This design was run with modified .lib files in place of the original ASAP7 PDK's. Gate delays, capacitances and power were changed (see the excerpt below), so these are not the results of the original ASAP7. The PDK's .lef, .gds and wire RC files are unchanged.

===== src/rtl/result_bus_arbiter_if.sv =====
// Station-side result handshake plus the flat broadcast bus arrays that every station snoops.
interface result_bus_arbiter_if #(
    parameter int SIZE               = 32,
    parameter int STATION_COUNT      = 4,
    parameter int STATION_INDEX_SIZE = 2,
    parameter int BUS_COUNT          = 1
);
    logic [STATION_COUNT-1:0]                station_result_ready;
    logic [SIZE*STATION_COUNT-1:0]           station_result;
    logic [STATION_COUNT-1:0]                station_reset_occupied;
    logic [BUS_COUNT-1:0]                    bus_asserted;
    logic [STATION_INDEX_SIZE*BUS_COUNT-1:0] bus_source;
    logic [SIZE*BUS_COUNT-1:0]               bus_value;

    modport master (
        input  station_result_ready,
        input  station_result,
        output station_reset_occupied,
        output bus_asserted,
        output bus_source,
        output bus_value
    );

    modport slave (
        output station_result_ready,
        output station_result,
        input  station_reset_occupied,
        input  bus_asserted,
        input  bus_source,
        input  bus_value
    );
endinterface


===== src/rtl/result_bus_arbiter.sv =====
// Round-robin arbiter granting up to BUS_COUNT ready reservation stations per cycle onto the
// result broadcast buses, with a registered free pulse back to each winner.
module result_bus_arbiter #(
    parameter int SIZE               = 32,
    parameter int STATION_COUNT      = 4,
    parameter int STATION_INDEX_SIZE = 2,
    parameter int BUS_COUNT          = 1
) (
    input  logic                 clock,
    input  logic                 reset,
    input  logic                 flush,
    result_bus_arbiter_if.master rb
);
    localparam int               PTR_W        = (STATION_COUNT > 1) ? $clog2(STATION_COUNT) : 1;
    localparam logic [PTR_W-1:0] LAST_STATION = PTR_W'(STATION_COUNT - 1);
    localparam logic [PTR_W-1:0] ONE          = PTR_W'(1);

    logic [PTR_W-1:0]                        ptr_q, ptr_d;
    logic [BUS_COUNT-1:0]                    bus_asserted_q, bus_asserted_d;
    logic [STATION_INDEX_SIZE*BUS_COUNT-1:0] bus_source_q, bus_source_d;
    logic [SIZE*BUS_COUNT-1:0]               bus_value_q, bus_value_d;
    logic [STATION_COUNT-1:0]                reset_occupied_q, reset_occupied_d;

    logic [SIZE-1:0]          result_arr [STATION_COUNT];
    logic [STATION_COUNT-1:0] eligible;
    logic [STATION_COUNT-1:0] avail;
    logic [PTR_W-1:0]         scan;
    logic [PTR_W-1:0]         sel;
    logic [PTR_W-1:0]         last_sel;
    logic                     found;
    logic                     any_grant;

    always_comb begin
        for (int s = 0; s < STATION_COUNT; s++) begin
            result_arr[s] = rb.station_result[s*SIZE +: SIZE];
        end
    end

    // A station whose free pulse is on the wire still reports ready; masking it avoids a re-grant.
    assign eligible = rb.station_result_ready & ~reset_occupied_q;

    always_comb begin
        bus_asserted_d   = '0;
        bus_source_d     = '0;
        bus_value_d      = '0;
        reset_occupied_d = '0;
        ptr_d            = ptr_q;
        avail            = eligible;
        scan             = ptr_q;
        sel              = '0;
        last_sel         = '0;
        found            = 1'b0;
        any_grant        = 1'b0;

        // Each bus claims the first still-available station scanning round-robin from ptr.
        for (int b = 0; b < BUS_COUNT; b++) begin
            found = 1'b0;
            sel   = '0;
            scan  = ptr_q;
            for (int i = 0; i < STATION_COUNT; i++) begin
                if (!found && avail[scan]) begin
                    found = 1'b1;
                    sel   = scan;
                end
                scan = (scan == LAST_STATION) ? '0 : scan + ONE;
            end
            if (found) begin
                avail[sel]                                              = 1'b0;
                bus_asserted_d[b]                                       = 1'b1;
                bus_source_d[b*STATION_INDEX_SIZE +: STATION_INDEX_SIZE] = STATION_INDEX_SIZE'(sel);
                bus_value_d[b*SIZE +: SIZE]                             = result_arr[sel];
                reset_occupied_d[sel]                                   = 1'b1;
                last_sel                                                = sel;
                any_grant                                               = 1'b1;
            end
        end

        if (any_grant) begin
            ptr_d = (last_sel == LAST_STATION) ? '0 : last_sel + ONE;
        end

        if (flush) begin
            bus_asserted_d   = '0;
            bus_source_d     = '0;
            bus_value_d      = '0;
            reset_occupied_d = '0;
            ptr_d            = ptr_q;
        end
    end

    // Grant register stage: the bus and the free pulse appear together one cycle after ready.
    always_ff @(posedge clock or negedge reset) begin
        if (!reset) begin
            ptr_q            <= '0;
            bus_asserted_q   <= '0;
            bus_source_q     <= '0;
            bus_value_q      <= '0;
            reset_occupied_q <= '0;
        end else begin
            ptr_q            <= ptr_d;
            bus_asserted_q   <= bus_asserted_d;
            bus_source_q     <= bus_source_d;
            bus_value_q      <= bus_value_d;
            reset_occupied_q <= reset_occupied_d;
        end
    end

    assign rb.bus_asserted           = bus_asserted_q;
    assign rb.bus_source             = bus_source_q;
    assign rb.bus_value              = bus_value_q;
    assign rb.station_reset_occupied = reset_occupied_q;
endmodule

===== src/flat_wrapper.sv =====
// flat-port wrapper written by rule: the top's interface ports become plain ports
module result_bus_arbiter_flat 
#(
    parameter int SIZE               = 32,
    parameter int STATION_COUNT      = 4,
    parameter int STATION_INDEX_SIZE = 2,
    parameter int BUS_COUNT          = 1
)
  (clock, reset, flush, rb_station_result_ready, rb_station_result, rb_station_reset_occupied, rb_bus_asserted, rb_bus_source, rb_bus_value);
  result_bus_arbiter_if #(.SIZE(SIZE), .STATION_COUNT(STATION_COUNT), .STATION_INDEX_SIZE(STATION_INDEX_SIZE), .BUS_COUNT(BUS_COUNT)) rb_i ();
  input  logic clock;
  input  logic reset;
  input  logic flush;
  input wire logic [$bits(rb_i.station_result_ready)-1:0] rb_station_result_ready;
  input wire logic [$bits(rb_i.station_result)-1:0] rb_station_result;
  output wire logic [$bits(rb_i.station_reset_occupied)-1:0] rb_station_reset_occupied;
  output wire logic [$bits(rb_i.bus_asserted)-1:0] rb_bus_asserted;
  output wire logic [$bits(rb_i.bus_source)-1:0] rb_bus_source;
  output wire logic [$bits(rb_i.bus_value)-1:0] rb_bus_value;
  assign rb_i.station_result_ready = rb_station_result_ready;
  assign rb_i.station_result = rb_station_result;
  assign rb_station_reset_occupied = rb_i.station_reset_occupied;
  assign rb_bus_asserted = rb_i.bus_asserted;
  assign rb_bus_source = rb_i.bus_source;
  assign rb_bus_value = rb_i.bus_value;
  result_bus_arbiter #(.SIZE(SIZE), .STATION_COUNT(STATION_COUNT), .STATION_INDEX_SIZE(STATION_INDEX_SIZE), .BUS_COUNT(BUS_COUNT)) u_core (.clock(clock), .reset(reset), .flush(flush), .rb(rb_i));
endmodule

===== config.mk =====
export PLATFORM = asap7
export DESIGN_NAME = result_bus_arbiter_flat
export DESIGN_NICKNAME = d
export VERILOG_FILES = /design/src/rtl/result_bus_arbiter_if.sv /design/src/rtl/result_bus_arbiter.sv /design/src/flat_wrapper.sv
export SDC_FILE = /design/constraint.sdc
export NUM_CORES = 1
export LEC_CHECK = 0
export ABC_CLOCK_PERIOD_IN_PS = 290
export BUFFER_PORTS_ARGS = -buffer_cell BUFx2_ASAP7_75t_R
export CORE_UTILIZATION = 25
export CORNER = WC
export CTS_CLUSTER_DIAMETER = 5
export DETAILED_ROUTE_END_ITERATION = 8
export GPL_ROUTABILITY_DRIVEN = 0
export HOLD_SLACK_MARGIN = 15.0
export PLACE_DENSITY = 0.49
export SLEW_MARGIN = 20
export SYNTH_ARGS = -nofsm -noshare
export SYNTH_HDL_FRONTEND = slang
export SYNTH_SLANG_ARGS = --single-unit
export WC_NLDM_LIB_FILES = /design/modified/asap7sc7p5t_AO_RVT_SS_nldm_211120.lib /design/modified/asap7sc7p5t_INVBUF_RVT_SS_nldm_220122.lib /design/modified/asap7sc7p5t_OA_RVT_SS_nldm_211120.lib /design/modified/asap7sc7p5t_SIMPLE_RVT_SS_nldm_211120.lib /design/modified/asap7sc7p5t_SEQ_RVT_SS_nldm_220123.lib

===== constraint.sdc =====
# times in ps, capacitances in fF
create_clock -name clock -period 290 [get_ports clock]
set_input_delay 58 -clock clock [delete_from_list [all_inputs] [get_ports clock]]
set_output_delay 58 -clock clock [all_outputs]
set_load 5 [all_outputs]

===== asap7_excerpts/config.mk =====
# Some lines of asap7/config.mk
# A value set with ?= is a default, which the design's own settings replace.
export DONT_USE_CELLS          = *x1p*_ASAP7* *xp*_ASAP7*
export DONT_USE_CELLS          += SDF* ICG*
export PLACE_DENSITY ?= 0.60
export MIN_ROUTING_LAYER       ?= M2
export MIN_CLK_ROUTING_LAYER   ?= M4
export MAX_ROUTING_LAYER       ?= M7

===== asap7_excerpts/tech.lef =====
# Some lines of asap7/lef/asap7_tech_1x_201209.lef
LAYER M2
  TYPE ROUTING ;
  DIRECTION HORIZONTAL ;
  WIDTH 0.018 ;
  PITCH 0.045 0.036 ;
END M2
LAYER M3
  TYPE ROUTING ;
  DIRECTION VERTICAL ;
  PITCH 0.036 ;
  WIDTH 0.018 ;
END M3
LAYER M4
  TYPE ROUTING ;
  DIRECTION HORIZONTAL ;
  PITCH 0.048 ;
  WIDTH 0.024 ;
END M4
LAYER M5
  TYPE ROUTING ;
  DIRECTION VERTICAL ;
  PITCH 0.048 ;
  WIDTH 0.024 ;
END M5
LAYER M6
  TYPE ROUTING ;
  DIRECTION HORIZONTAL ;
  PITCH 0.064 ;
  WIDTH 0.032 ;
END M6
LAYER M7
  TYPE ROUTING ;
  DIRECTION VERTICAL ;
  PITCH 0.064 ;
  WIDTH 0.032 ;
  TYPE ROUTING ;
  DIRECTION VERTICAL ;
END M7
# Some lines of asap7/lef/asap7sc7p5t_28_R_1x_220121a.lef
SITE asap7sc7p5t
  CLASS CORE ;
  SIZE 0.054 BY 0.270 ;
END asap7sc7p5t

===== asap7_excerpts/setRC.tcl =====
# Some lines of asap7/setRC.tcl
# kohm/um and fF/um, for estimates until the routed wires are extracted.
set_layer_rc -layer M2 -resistance 4.62311E-02 -capacitance 1.84542E-01
set_layer_rc -layer M3 -resistance 3.63251E-02 -capacitance 1.53955E-01
set_layer_rc -layer M4 -resistance 2.03083E-02 -capacitance 1.89434E-01
set_layer_rc -layer M5 -resistance 1.93005E-02 -capacitance 1.71593E-01
set_layer_rc -layer M6 -resistance 1.18619E-02 -capacitance 1.76146E-01
set_layer_rc -layer M7 -resistance 1.25311E-02 -capacitance 1.47030E-01
set_wire_rc -signal -resistance 3.23151E-02 -capacitance 1.73323E-01
set_wire_rc -clock -resistance 5.13971E-02 -capacitance 1.44549E-01

===== asap7_excerpts/modified/cells.lib =====
/* modified .lib (not the original values) */
/* Excerpt of the modified library that the flow read. Cells: for some kinds of gate, the type with
   the most instances after synthesis of run 1. It also covers part of the worst setup path after
   layout of run 1. Delay tables are given for some arcs of that path, cut to the rows and columns
   near its slews and loads. Of an arc's conditions, only those that set its delay on the path are
   kept. The other tables are samples, cut to their first index points. Units and nominal
   conditions, the same in each file, are given once. Everything else is left out. */
/* /design/modified/asap7sc7p5t_AO_RVT_SS_nldm_211120.lib (modified) */
library (asap7sc7p5t_AO_RVT_SS_nldm_211120) {
  delay_model : table_lookup;
  capacitive_load_unit (1,ff);
  leakage_power_unit : "1pW";
  time_unit : "1ps";
  voltage_unit : "1V";
  input_threshold_pct_fall : 50;
  input_threshold_pct_rise : 50;
  nom_voltage : 0.63;
  output_threshold_pct_fall : 50;
  output_threshold_pct_rise : 50;
  slew_lower_threshold_pct_fall : 10;
  slew_lower_threshold_pct_rise : 10;
  slew_upper_threshold_pct_fall : 90;
  slew_upper_threshold_pct_rise : 90;
  lu_table_template (delay_template_7x7_x1) {
    variable_1 : input_net_transition;
    variable_2 : total_output_net_capacitance;
  }
  power_lut_template (power_template_7x7_x1) {
    variable_1 : input_transition_time;
    variable_2 : total_output_net_capacitance;
  }
  cell (AO21x1_ASAP7_75t_R) {
    area : 0.08748;
    leakage_power () {
      value : 1882.77;
    }
    pin (Y) {
      direction : output;
      function : "(A1 * A2) + (B)";
      internal_power () {
        related_pin : "B";
        when : "(!A1 * !A2)";
        rise_power (power_template_7x7_x1) {
          index_1 ("5, 10, 20");
          index_2 ("0.72, 1.44, 2.88");
          values ( \
            "0.0652282, 0.067368, 0.0690033", \
            "0.0633388, 0.0655614, 0.0673512", \
            "0.0598649, 0.0618314, 0.0640582" \
          );
        }
      }
    }
    pin (A1) {
      direction : input;
      capacitance : 0.504216;
    }
    pin (A2) {
      direction : input;
      capacitance : 0.517687;
    }
    pin (B) {
      direction : input;
      capacitance : 0.518558;
    }
  }
  cell (AO22x2_ASAP7_75t_R) {
    area : 0.1458;
    pin (Y) {
      direction : output;
      function : "(A1 * A2) + (B1 * B2)";
      timing () {
        related_pin : "A2";
        timing_sense : positive_unate;
        timing_type : combinational;
        when : "(A1 * !B1 * B2)";
        cell_rise (delay_template_7x7_x1) {
          index_1 ("5, 10, 20");
          index_2 ("1.44, 2.88");
          values ( \
            "19.814, 23.5327", \
            "20.846, 24.5689", \
            "22.7591, 26.4665" \
          );
        }
      }
    }
    pin (A1) {
      direction : input;
      capacitance : 0.461417;
    }
    pin (A2) {
      direction : input;
      capacitance : 0.506452;
    }
    pin (B1) {
      direction : input;
      capacitance : 0.494231;
    }
    pin (B2) {
      direction : input;
      capacitance : 0.532641;
    }
  }
}
/* /design/modified/asap7sc7p5t_INVBUF_RVT_SS_nldm_220122.lib (modified) */
library (asap7sc7p5t_INVBUF_RVT_SS_nldm_211120) {
  lu_table_template (delay_template_7x7_x1) {
    variable_1 : input_net_transition;
    variable_2 : total_output_net_capacitance;
  }
  cell (BUFx12f_ASAP7_75t_R) {
    area : 0.26244;
    leakage_power () {
      value : 15954.7;
    }
    pin (Y) {
      direction : output;
      function : "A";
    }
    pin (A) {
      direction : input;
      capacitance : 2.67622;
    }
  }
  cell (BUFx24_ASAP7_75t_R) {
    area : 0.4374;
    pin (Y) {
      direction : output;
      function : "A";
      timing () {
        related_pin : "A";
        timing_sense : positive_unate;
        timing_type : combinational;
        cell_rise (delay_template_7x7_x1) {
          index_1 ("20, 40");
          index_2 ("23.04, 46.08");
          values ( \
            "46.6948, 56.1798", \
            "55.4609, 64.8954" \
          );
        }
      }
    }
    pin (A) {
      direction : input;
      capacitance : 2.68835;
    }
  }
  cell (INVx1_ASAP7_75t_R) {
    area : 0.04374;
    leakage_power () {
      value : 1096.09;
    }
    pin (Y) {
      direction : output;
      function : "!A";
      timing () {
        related_pin : "A";
        timing_sense : negative_unate;
        timing_type : combinational;
        cell_rise (delay_template_7x7_x1) {
          index_1 ("5, 10");
          index_2 ("0.72, 1.44, 2.88");
          values ( \
            "8.2469, 12.1373, 19.8193", \
            "9.71556, 13.6328, 21.3236" \
          );
        }
      }
    }
    pin (A) {
      direction : input;
      capacitance : 0.821848;
    }
  }
}
/* /design/modified/asap7sc7p5t_OA_RVT_SS_nldm_211120.lib (modified) */
library (asap7sc7p5t_OA_RVT_SS_nldm_211120) {
  lu_table_template (delay_template_7x7_x1) {
    variable_1 : input_net_transition;
    variable_2 : total_output_net_capacitance;
  }
  cell (OA21x2_ASAP7_75t_R) {
    area : 0.10206;
    leakage_power () {
      value : 5839.89;
    }
    pin (Y) {
      direction : output;
      function : "(A1 * B) + (A2 * B)";
      timing () {
        related_pin : "A1";
        timing_sense : positive_unate;
        timing_type : combinational;
        cell_rise (delay_template_7x7_x1) {
          index_1 ("5, 10");
          index_2 ("1.44, 2.88, 5.76");
          values ( \
            "20.2322, 24.1197, 30.9048", \
            "21.258, 25.1509, 31.9382" \
          );
        }
      }
    }
    pin (A1) {
      direction : input;
      capacitance : 0.518135;
    }
    pin (A2) {
      direction : input;
      capacitance : 0.548353;
    }
    pin (B) {
      direction : input;
      capacitance : 0.536924;
    }
  }
}
/* /design/modified/asap7sc7p5t_SIMPLE_RVT_SS_nldm_211120.lib (modified) */
library (asap7sc7p5t_SIMPLE_RVT_SS_nldm_211120) {
  lu_table_template (delay_template_7x7_x1) {
    variable_1 : input_net_transition;
    variable_2 : total_output_net_capacitance;
  }
  power_lut_template (power_template_7x7_x1) {
    variable_1 : input_transition_time;
    variable_2 : total_output_net_capacitance;
  }
  cell (AND2x2_ASAP7_75t_R) {
    area : 0.08748;
    pin (Y) {
      direction : output;
      function : "(A * B)";
      timing () {
        related_pin : "A";
        timing_sense : positive_unate;
        timing_type : combinational;
        cell_fall (delay_template_7x7_x1) {
          index_1 ("20, 40");
          index_2 ("1.44, 2.88");
          values ( \
            "26.1776, 29.7413", \
            "31.7336, 35.2839" \
          );
        }
      }
    }
    pin (A) {
      direction : input;
      capacitance : 0.451971;
    }
    pin (B) {
      direction : input;
      capacitance : 0.495292;
    }
  }
  cell (AND3x1_ASAP7_75t_R) {
    area : 0.08748;
    leakage_power () {
      value : 2080.76;
    }
    pin (Y) {
      direction : output;
      function : "(A * B * C)";
      internal_power () {
        related_pin : "C";
        rise_power (power_template_7x7_x1) {
          index_1 ("5, 10");
          index_2 ("0.72, 1.44, 2.88");
          values ( \
            "0.061386, 0.0636671, 0.0660126", \
            "0.059921, 0.0621514, 0.0644946" \
          );
        }
      }
    }
    pin (A) {
      direction : input;
      capacitance : 0.554155;
    }
    pin (B) {
      direction : input;
      capacitance : 0.516244;
    }
    pin (C) {
      direction : input;
      capacitance : 0.515446;
    }
  }
  cell (NAND2x1_ASAP7_75t_R) {
    area : 0.08748;
    leakage_power () {
      value : 1978.61;
    }
    pin (Y) {
      direction : output;
      function : "(!A) + (!B)";
    }
    pin (A) {
      direction : input;
      capacitance : 0.989642;
    }
    pin (B) {
      direction : input;
      capacitance : 0.989155;
    }
  }
  cell (NAND2x2_ASAP7_75t_R) {
    area : 0.1458;
    pin (Y) {
      direction : output;
      function : "(!A) + (!B)";
      timing () {
        related_pin : "B";
        timing_sense : negative_unate;
        timing_type : combinational;
        cell_rise (delay_template_7x7_x1) {
          index_1 ("20, 40");
          index_2 ("2.88, 5.76");
          values ( \
            "16.1971, 23.1089", \
            "21.2958, 28.4291" \
          );
        }
      }
    }
    pin (A) {
      direction : input;
      capacitance : 1.91661;
    }
    pin (B) {
      direction : input;
      capacitance : 2.04472;
    }
  }
  cell (NOR2x2_ASAP7_75t_R) {
    area : 0.1458;
    leakage_power () {
      value : 3814.13;
    }
    pin (Y) {
      direction : output;
      function : "(!A * !B)";
      timing () {
        related_pin : "A";
        timing_sense : negative_unate;
        timing_type : combinational;
        cell_rise (delay_template_7x7_x1) {
          index_1 ("5, 10");
          index_2 ("1.44, 2.88");
          values ( \
            "11.05, 14.7883", \
            "12.3346, 16.0989" \
          );
        }
      }
    }
    pin (A) {
      direction : input;
      capacitance : 2.08165;
    }
    pin (B) {
      direction : input;
      capacitance : 2.2163;
    }
  }
  cell (OR3x1_ASAP7_75t_R) {
    area : 0.08748;
    leakage_power () {
      value : 1526.21;
    }
    pin (Y) {
      direction : output;
      function : "(A) + (B) + (C)";
      timing () {
        related_pin : "B";
        timing_sense : positive_unate;
        timing_type : combinational;
        cell_fall (delay_template_7x7_x1) {
          index_1 ("10, 20");
          index_2 ("0.72, 1.44");
          values ( \
            "28.2864, 31.8708", \
            "29.6526, 33.2406" \
          );
        }
      }
    }
    pin (A) {
      direction : input;
      capacitance : 0.719424;
    }
    pin (B) {
      direction : input;
      capacitance : 0.669283;
    }
    pin (C) {
      direction : input;
      capacitance : 0.669965;
    }
  }
  cell (TIEHIx1_ASAP7_75t_R) {
    area : 0.04374;
    leakage_power () {
      value : 1.33165;
    }
    pin (H) {
      direction : output;
      function : "1";
    }
  }
}
/* /design/modified/asap7sc7p5t_SEQ_RVT_SS_nldm_220123.lib (modified) */
library (asap7sc7p5t_SEQ_RVT_SS_nldm_220123) {
  lu_table_template (delay_template_7x7) {
    variable_1 : input_net_transition;
    variable_2 : total_output_net_capacitance;
  }
  power_lut_template (passive_power_template_7x1) {
    variable_1 : input_transition_time;
  }
  cell (DFFASRHQNx1_ASAP7_75t_R) {
    area : 0.37908;
    leakage_power () {
      value : 5966.54;
    }
    pin (QN) {
      direction : output;
      function : "IQN";
      timing () {
        related_pin : "CLK";
        timing_sense : non_unate;
        timing_type : rising_edge;
        cell_fall (delay_template_7x7) {
          index_1 ("40, 80");
          index_2 ("0.72, 1.44, 2.88, 5.76");
          values ( \
            "57.5263, 63.3231, 72.1351, 84.8644", \
            "64.356, 70.1753, 78.988, 91.7302" \
          );
        }
      }
    }
    pin (CLK) {
      direction : input;
      capacitance : 0.48172;
      internal_power () {
        when : "(!D * !RESETN * !SETN * !QN)";
        rise_power (passive_power_template_7x1) {
          index_1 ("5, 10");
          values ( \
            "0.123115, 0.122204" \
          );
        }
      }
    }
    pin (D) {
      direction : input;
      capacitance : 0.58587;
    }
    pin (RESETN) {
      direction : input;
      capacitance : 0.781468;
    }
    pin (SETN) {
      direction : input;
      capacitance : 1.13932;
    }
    ff (IQN,IQNN) {
      clear : "!SETN";
      clocked_on : "CLK";
      next_state : "!D";
      preset : "!RESETN";
    }
  }
}

(results with the modified .lib)
# == Cells and area after synthesis of run 1, for the excerpt's cell types ==
# synth_cell_usage
lib_cell,n,area_um2
AND3x1,65,5.686
AO21x1,65,5.686
DFFASRHQNx1,41,15.542
INVx1,41,1.793
AO22x2,33,4.811
BUFx12f,11,2.887
AND2x2,5,0.437
OA21x2,4,0.408
OR3x1,4,0.350
NAND2x1,3,0.262
NOR2x2,2,0.292
NAND2x2,1,0.146
TIEHIx1,1,0.044
types not in the excerpt (11),27,2.712
all cells,303,41.057

# == Worst setup path after layout of run 1, arc by arc ==
# Loads are pin plus wire capacitance. Wire resistance can move a delay away from a plain table lookup.
# layout_launch
path_type,register to register
launch_clock_arrival_ps,100.8
# layout_path_arcs
lib_cell,pins,edge_in_out,input_wire_delay_ps,input_transition_ps,load_cap_fF,arc_delay_ps,t_out_ps
DFFASRHQNx1,CLK -> QN,rise -> fall,0.0,43.6,2.35,69.4,170.2
AND2x2,A -> Y,fall -> fall,0.1,34.3,2.61,32.9,203.3
OR3x1,B -> Y,fall -> fall,0.1,16.2,0.72,29.1,232.5
AO22x2,B2 -> Y,fall -> fall,0.1,12.5,8.82,38.5,271.1
NAND2x2,B -> Y,fall -> rise,0.6,35.3,5.39,26.2,297.9
BUFx24,A -> Y,rise -> rise,0.2,36.7,26.07,53.5,351.7
AO21x1,A2 -> Y,rise -> rise,6.5,41.1,0.59,21.1,379.3
AO22x2,A2 -> Y,rise -> rise,0.0,10.0,0.64,18.8,398.1
# layout_capture
arrival_time_ps,398.2
required_ps,370.4
path_slack_ps,-27.8

(results with the modified .lib)
==> results.cfg, run 1 <==
[sta]
hold_viol = 0
rsz0062_at_grt = yes
period_minus_slack_ps = 318
fin_crit_sh = 1.10
skew_ps = 7.17
worst_slew_pin_slew_ps = 74.2
slew_violations = 0
setup_viol = 41
setup_ws_ps = -27.8
fmax_mhz = 3150
relSlewSlack = 0.768

[synthesis]
synth_area_per_cell_um2 = 0.136
synth-seq-cells = 41
yosysTopAreaCell = DFFASRHQNx1
synth_cell_types = 24
netlist_area_um2 = 41.1
seq_area_frac_synth = 0.379
synth.top_cells.by_area = DFFASRHQNx1 38%, AND3x1 14%, AO21x1 14%
yosysWarnings = 1
yosys.area.top_type_share = 0.379
netlist_instances = 303

[clock_network]
clk_path_buf_depth = 2
insertion_delay_ps = 101
cts_root_buffer = BUFx4
cts_tree = built
cts-buffers-inserted = 5
h-tree-depth = 2
numClockSinks = 41
path_clk_slew_ps = 44

[place]
portBuffers = 173
dp_cells = 599
dp_hpwl_um = 902
post-place-ws_ps = -41.9

[critical_path]
start_kind = register
crit_arrival_ps = 398
crit_fanout = 35
reg2reg_from = u_core.rb.station_reset_occupied[3]
critical_path_class = reg2reg
crit_path_end_kind = register
critPathLaunch = u_core.rb.station_reset_occupied[3]
critPathRequiredTime_ps = 370

[route]
m2_length_um = 411
final_antenna_net_count = 0
drc_errors = 0
wl_per_cell_um = 1.74
drt_wl_total_um = 1280
routed-via-count = 4285
viasPerCell = 5.81
m3WireLength_um = 617
dr_wl_m4_um = 134
drtPass1Iterations = 3
drtIter0Drc = 46

[pwr]
powerDensity_mw_per_mm2 = 13800
p_leak_nw = 1050
vdd_drop_max_mv = 5.39

[run_status]
status = finished with violations
violations = setup timing

[floorplan]
io_pins = 174
die_x_um = 14.8
die_area_um2 = 219
std_cell_rows = 47
coreArea_um2 = 162
fp.dieH_um = 14.8
start_util = 0.254

[global_route]
grt_pass1_wl_um = 1950
grt_max_degree = 42
overflow = 0
first_global_vias = 4402
grt_usage = 0.0709

[cells_and_area]
area_delta_synth_final_pct = 65.7
drive_above_1_share = 0.593
n_fill_cell = 819
fin_nets = 780
diodes = 0
instances_no_fill = 738

[job]
max_cap_viol_count = 0

[min_path]
hp-class = in2reg
min-delay-start = flush
worst max-delay path, stage by stage (launching register included):
cell	delay [ps]
DFFASRHQNx1	69
AND2x2	33
OR3x1	29
AO22x2	39
NAND2x2	26
BUFx24	54
AO21x1	21
AO22x2	19
metrics by stage:
stage                util  cell area (µm²)  power (mW)  setup TNS (ps)  hold slack (ps)
finish              0.421             68.0       0.941            -835             22.2
global route        0.421             68.0       0.984           -1187             18.8
CTS                 0.412             66.6       0.933            -849             12.3
detailed placement  0.347             56.2       0.801           -1375             65.9
global placement    0.347             56.2       0.795           -1303             65.8
floorplan               -             42.9       0.758            -306             40.5
cells by family after synthesis:
logic type,Yosys count,share of synthesized area
simple gates,86,0.190
buf+inv,70,0.154
other cells,1,0.00107
flops,41,0.379
compound gates,105,0.276
worst paths after layout:
kind	slack (ps)	cells past startpoint	end
min in group asynchronous	34	3	u_core.rb.bus_value[21]
worst min-delay path	22	3	u_core.rb.bus_source[0]
worst max-delay path	-28	7	u_core.rb.bus_value[26]
worst min register to register	66	1	u_core.ptr_q[1]
max in group asynchronous	223	3	u_core.rb.bus_value[27]
worst max register to register	-28	7	u_core.rb.bus_value[26]
registers in the layout, indices dropped and copies added, names as in the netlist:
register	cells
u_core.rb.bus_asserted	1
u_core.rb.station_reset_occupied	4
u_core.ptr_q	2
u_core.rb.bus_value	32
u_core.rb.bus_source	2
synthesized netlist by cell type (all sizes together):
library cell   n
AND2           5
AND3          67
AND4           2
AND5           1
AO21          65
AO22          33
AO221          1
AOI21          1
AOI211         1
BUF           27
DFFASRHQN     41
INV           43
NAND2          4
NOR2           2
OA21           4
OR2            1
OR3            4
TIEHI          1
cell type report:
class | count | area [µm²] | area share
Clock buffer | 6 | 0.714 | 0.0105
Inverter | 43 | 1.97 | 0.0289
Multi-Input combinational cell | 191 | 19.3 | 0.283
Sequential cell | 41 | 15.5 | 0.228
Tap cell | 94 | 2.74 | 0.0403
Tie cell | 41 | 1.79 | 0.0264
Timing Repair Buffer | 322 | 26.0 | 0.382
where the power goes:
part	switching [mW]	total (mW)	leakage (nW)	internal [mW]
Clock	0.0456	0.0799	17.6	0.0343
Combinational	0.388	0.734	901	0.345
Sequential	0.0237	0.127	129	0.103
Total	0.457	0.941	1050	0.483
what timing repair did:
item	CTS	global route
setup buffers	1	0
pin swaps	9	4
hold buffers	122	8
gates resized for setup	22	23
endpoints found under the setup margin	40	64
endpoints found under the hold margin	32	13
placed cells by master, fill, tap and decap left out:
cell type / instances
AND2x2: 4
AND2x4: 1
AND3x1: 65
AND3x2: 1
AND3x4: 1
AND4x1: 2
AND5x1: 1
AO21x1: 65
AO221x1: 1
AO22x2: 33
AOI211x1: 1
AOI21x1: 1
BUFx10: 4
BUFx12f: 3
BUFx2: 281
BUFx24: 2
BUFx3: 27
BUFx4: 5
BUFx6f: 6
DFFASRHQNx1: 41
INVx1: 37
INVx2: 6
NAND2x1: 3
NAND2x2: 1
NOR2x2: 2
OA21x2: 4
OR2x2: 1
OR3x1: 4
TIEHIx1: 41
layer usage:
metal  vias to the layer above  GRT usage  share of wire
M4                         120     0.0303           0.10
M7                           -          0              0
M1                        1697          -              -
M3                         282      0.144           0.48
M6                           0          0              0
M2                        2186      0.132           0.32
M5                           0     0.0411          0.093
No activity file was read; power rests on OpenSTA's default activity.
==> run 2, diff against run 1 <==
--- a/config.mk
+++ b/config.mk
@@ -7,13 +7,14 @@
 export LEC_CHECK = 0
 export ABC_CLOCK_PERIOD_IN_PS = 290
 export BUFFER_PORTS_ARGS = -buffer_cell BUFx2_ASAP7_75t_R
-export CORE_UTILIZATION = 25
+export CORE_UTILIZATION = 43
 export CORNER = WC
 export CTS_CLUSTER_DIAMETER = 5
 export DETAILED_ROUTE_END_ITERATION = 8
 export GPL_ROUTABILITY_DRIVEN = 0
 export HOLD_SLACK_MARGIN = 15.0
-export PLACE_DENSITY = 0.49
+export PLACE_DENSITY = 0.77
+export SKIP_CTS_REPAIR_TIMING = 1
 export SLEW_MARGIN = 20
 export SYNTH_ARGS = -nofsm -noshare
 export SYNTH_HDL_FRONTEND = slang
(results with the modified .lib)
==> run 2 against run 1 <==
Compared with the run above:
- the run still ends with setup timing unresolved
- sequential cell count did not move
- final cell count is 4.3% lower
- wire length grew 2.3%
- non-clock buffer count shrank 9
- clock-buffer cell count is 1 higher
- global-route usage grew 2.1 points
- first-iteration DRC count rose to 2.5 times the previous value
- worst setup slack worse by 0.16 ps
- hold slack worse by 9.7 ps
- sequential power about the same
- largest cell class unchanged
- largest power group unchanged
==> results.cfg, run 2 (synthesis gave the netlist of run 1 again) <==
[clock_network]
clk_path_buf_depth = 2
cts_root_buffer = BUFx2
h-tree-depth = 2
cts_tree = built
numClockSinks = 41
cts-buffers-inserted = 5
insertion_delay_ps = 96
path_clk_slew_ps = 67

[sta]
rsz0062_at_grt = yes
hold_viol = 0
slew_violations = 0
setup_viol = 41
setup_ws_ps = -27.9
skew_ps = 7.38
relSlewSlack = 0.519
fmax_mhz = 3150
tns_ps = -803
worst_slew_pin_slew_ps = 154
period_minus_slack_ps = 318
fin_crit_sh = 1.10

[critical_path]
crit_path_end_kind = primary output
crit_arrival_ps = 260
start_kind = register
critPathRequiredTime_ps = 232
critical_path_class = reg2out
crit_chain = BUFx3 -> INVx2 -> BUFx6f
cp_slowest_stage_delay_ps = 77
cp_slowest_cell = DFFASRHQNx1
crit_fanout = 4

[run_status]
status = finished with violations
violations = setup timing

[cells_and_area]
layout_common_cells = 266 x BUFx2, 65 x AND3x1, 65 x AO21x1, 41 x DFFASRHQNx1, 41 x TIEHIx1
fin_nets = 771
n_fill_cell = 402
area_delta_synth_final_pct = 61.9
largest_reg_flops = 32
drive_above_1_share = 0.591
diodes = 0
instances_no_fill = 706
final_common_cell = BUFx2

[global_route]
first_global_vias = 3716
overflow = 0
grt_usage = 0.0921
grt_pass1_wl_um = 1650
grt_max_degree = 42

[pwr]
internal_power_uw = 471
p_leak_nw = 1040
vdd_drop_max_mv = 5.29
pwr-share-comb = 0.790
switchingPower_uw = 459
finalPower_uw = 932
powerDensity_mw_per_mm2 = 14000
seq_power_share = 0.137
swShare = 0.493
pwr-share-clk = 0.073

[route]
drc_errors = 0
final_antenna_net_count = 0
drt_wl_total_um = 1310
viasPerCell = 6.20
drtPass1Iterations = 4
routed-via-count = 4379
wl_per_cell_um = 1.86
drtIter0Drc = 116

[floorplan]
fp.dieH_um = 11.8
coreArea_um2 = 91.9
die_x_um = 11.8
io_pins = 174
die_area_um2 = 139
std_cell_rows = 35
start_util = 0.447

[place]
dp_hpwl_um = 843
portBuffers = 173
dp_cells = 580
post-place-ws_ps = -38.5

[min_path]
hp-class = in2reg

[job]
max_cap_viol_count = 0
-- run 2: cell count changes in the layout (fill, tap and decap cells not counted), moves of 2 or more --
cell / before / now
BUFx10: 4 / 0
BUFx2: 281 / 266
BUFx3: 27 / 34
BUFx4: 5 / 0
BUFx5: 0 / 2
BUFx6f: 6 / 13
-- run 2: worst max-delay path: cells and delay by family (launching register included) --
family   cells  cell delay [ps]
buf+inv      3               85
flops        1               77
-- run 2: cell type report --
class / count / area (µm²) / area share
Tie cell: 41 / 1.79 / 0.0270
Timing Repair Buffer: 313 / 25.3 / 0.380
Clock buffer: 7 / 0.612 / 0.00921
Tap cell: 70 / 2.04 / 0.0307
Sequential cell: 41 / 15.5 / 0.234
Multi-Input combinational cell: 191 / 19.2 / 0.289
Inverter: 43 / 1.98 / 0.0298
-- run 2: layer usage --
layer | routed length, µm | global-route usage | part of all wire | vias up
M1 | - | - | - | 1680
M2 | 345 | 0.172 | 0.26 | 2184
M3 | 647 | 0.177 | 0.49 | 402
M4 | 199 | 0.0509 | 0.15 | 113
M5 | 122 | 0.0569 | 0.093 | 0
M6 | 0 | 0 | 0 | 0
M7 | 0 | 0 | 0 | -
-- run 2: metrics by stage --
| step | hold WS, ps | cell area, µm² | util |
|---|---|---|---|
| floorplan | 40.5 | 42.9 | - |
| global placement | 98.7 | 55.6 | 0.606 |
| global route | 7.24 | 66.5 | 0.724 |
| finish | 12.5 | 66.5 | 0.724 |
| CTS | -5.05 | 56.2 | 0.612 |
| detailed placement | 97.7 | 55.6 | 0.606 |
-- run 2: path summary, 6_finish.rpt --
path | start | to | slack (ps) | depth (start not counted)
max | u_core.rb.station_reset_occupied[0] | rb_station_reset_occupied[0] | -28 | 3
min | rb_station_result[103] | u_core.rb.bus_value[7] | 12 | 4
max reg2reg | u_core.rb.station_reset_occupied[3] | u_core.rb.bus_value[26] | -27 | 7
min reg2reg | u_core.ptr_q[1] | u_core.ptr_q[1] | 97 | 2
max in group asynchronous | reset | u_core.rb.bus_source[1] | 221 | 2
min in group asynchronous | reset | u_core.rb.station_reset_occupied[1] | 25 | 2
-- run 2: power groups by stage --
stage / sequential, mW / clock, mW / combinational [mW]
finish: 0.128 / 0.0679 / 0.736
global route: 0.130 / 0.0715 / 0.767
CTS: 0.127 / 0.0683 / 0.663
detailed placement: 0.129 / 0 / 0.661
global placement: 0.128 / 0 / 0.653
floorplan: 0.127 / 0 / 0.631
==> run 3, diff against run 2 <==
--- a/config.mk
+++ b/config.mk
@@ -7,6 +7,8 @@
 export LEC_CHECK = 0
 export ABC_CLOCK_PERIOD_IN_PS = 290
 export BUFFER_PORTS_ARGS = -buffer_cell BUFx2_ASAP7_75t_R
+export CORE_ASPECT_RATIO = 1.2
+export CORE_MARGIN = 2
 export CORE_UTILIZATION = 43
 export CORNER = WC
 export CTS_CLUSTER_DIAMETER = 5
(results with the modified .lib)
==> run 3 against run 2 <==
Compared with the run above:
- the run still ends with setup timing unresolved
- hold slack lost 2.5 ps
- sequential share of layout area fell by 0.74 points
- clock power increased by 29%
- total power rose by 6.7%
- final cell count grew 1.3%
- combinational power is 5.8% higher
- global-route usage decreased by 1.7 points
- largest cell class unchanged
==> results.cfg, run 3 (synthesis gave the netlist of run 1 again) <==
[run_status]
status = finished with violations
violations = setup timing

[global_route]
grt_usage = 0.0749
grt_pass1_wl_um = 1800
first_global_vias = 3633
grt_max_degree = 42
overflow = 0

[cells_and_area]
largest_reg_flops = 32
multiInputGateArea_um2 = 19.3
area_delta_synth_final_pct = 67.2
final_core_utilization = 0.736
fin_nets = 771
fin_area_um2 = 68.7
final_common_cell = BUFx2
instances_no_fill = 715
seqCellArea_um2 = 15.5
n_fill_cell = 444
drive_above_1_share = 0.593
diodes = 0
layout_common_cells = 264 x BUFx2, 65 x AND3x1, 65 x AO21x1, 41 x DFFASRHQNx1, 41 x TIEHIx1

[sta]
skew_ps = 10.2
setup_ws_ps = -48.4
setup_viol = 43
worst_slew_pin_slew_ps = 150
fin_hold_ws_ps = 10.0
fmax_mhz = 2960
hold_viol = 0
period_minus_slack_ps = 338
fin_crit_sh = 1.17
slew_violations = 0
tns_ps = -1565
relSlewSlack = 0.532
rsz0062_at_grt = yes

[clock_network]
cts_tree = built
clk_path_buf_depth = 2
path_clk_slew_ps = 70
h-tree-depth = 2
cts-buffers-inserted = 5
numClockSinks = 41
insertion_delay_ps = 102
cts_root_buffer = BUFx2

[critical_path]
start_kind = register
cp_slowest_cell = DFFASRHQNx1
crit_arrival_ps = 419
crit_path_frequent_cell = AO22x2
rrSetupSlack_ps = -48
critPathRequiredTime_ps = 371
path_depth = 8
crit_family = buffers and inverters
critical_path_class = reg2reg
crit_fanout = 37
reg2reg_depth = 8
cp_slowest_stage_delay_ps = 77
crit_chain = BUFx6f -> NAND2x2 -> OA21x2 -> AO22x2 -> BUFx24 -> AND3x1 -> AO21x1 -> AO22x2
crit_path_end_kind = register
worst-path-buf-inv = 2

[floorplan]
die_x_um = 12.9
coreArea_um2 = 93.3
io_pins = 174
start_util = 0.440
die_area_um2 = 190
fp.dieH_um = 14.7
std_cell_rows = 39

[pwr]
powerDensity_mw_per_mm2 = 14500
vdd_drop_max_mv = 7.17
finalPower_uw = 994
p_leak_nw = 1130

[place]
portBuffers = 173
dp_cells = 585
post-place-ws_ps = -39.5
dpl-instance-area_um2 = 56.1
dp_hpwl_um = 1010

[route]
final_antenna_net_count = 0
drtIter0Drc = 119
viasPerCell = 6.22
routed-via-count = 4445
drt_wl_total_um = 1470
drc_errors = 0
wl_per_cell_um = 2.05
drtPass1Iterations = 4

[job]
max_cap_viol_count = 0

[min_path]
holdPathStages = 4
hp-class = in2reg
==> run 3: cell count changes in the layout (fill, tap and decap cells not counted), sizes merged <==
cell  previous run  this run
BUF            320       321
==> run 3: layout make-up <==
cell class                 count  share of cell area
clock buffer                   8              0.0134
sequential                    41               0.226
multi-input combinational    191               0.281
tap                           78              0.0331
timing repair buffer         313               0.391
tie                           41              0.0261
inverter                      43              0.0287
==> run 3: where the power goes <==
group | switching [mW] | internal, mW
Combinational | 0.402 | 0.376
Clock | 0.0457 | 0.0416
Sequential | 0.0246 | 0.103
Total | 0.472 | 0.521
==> run 3: path summary, 6_finish.rpt <==
| path | startpoint | end |
|---|---|---|
| worst max register to register | u_core.rb.station_reset_occupied[0] | u_core.rb.bus_value[18] |
| worst min register to register | u_core.ptr_q[1] | u_core.ptr_q[1] |
| worst max-delay path | u_core.rb.station_reset_occupied[0] | u_core.rb.bus_value[18] |
| max in group asynchronous | reset | u_core.rb.bus_source[0] |
| min in group asynchronous | reset | u_core.rb.bus_value[16] |
| worst min-delay path | rb_station_result[108] | u_core.rb.bus_value[12] |
==> run 3: worst reg2reg max path: cells and delay by family, from the launching register on <==
kind | cells | stage delay [ps]
AO/OA/AOI/OAI | 4 | 88
buffers and inverters | 2 | 90
flip-flops | 1 | 77
AND/OR/NAND/NOR | 2 | 64
==> run 3: layer usage <==
metal	global-route usage	routed length, µm	vias up
M7	0	4	-
M6	0	0	2
M5	0.0725	215	2
M4	0.0361	185	137
M3	0.143	700	393
M2	0.122	361	2230
M1	-	-	1681
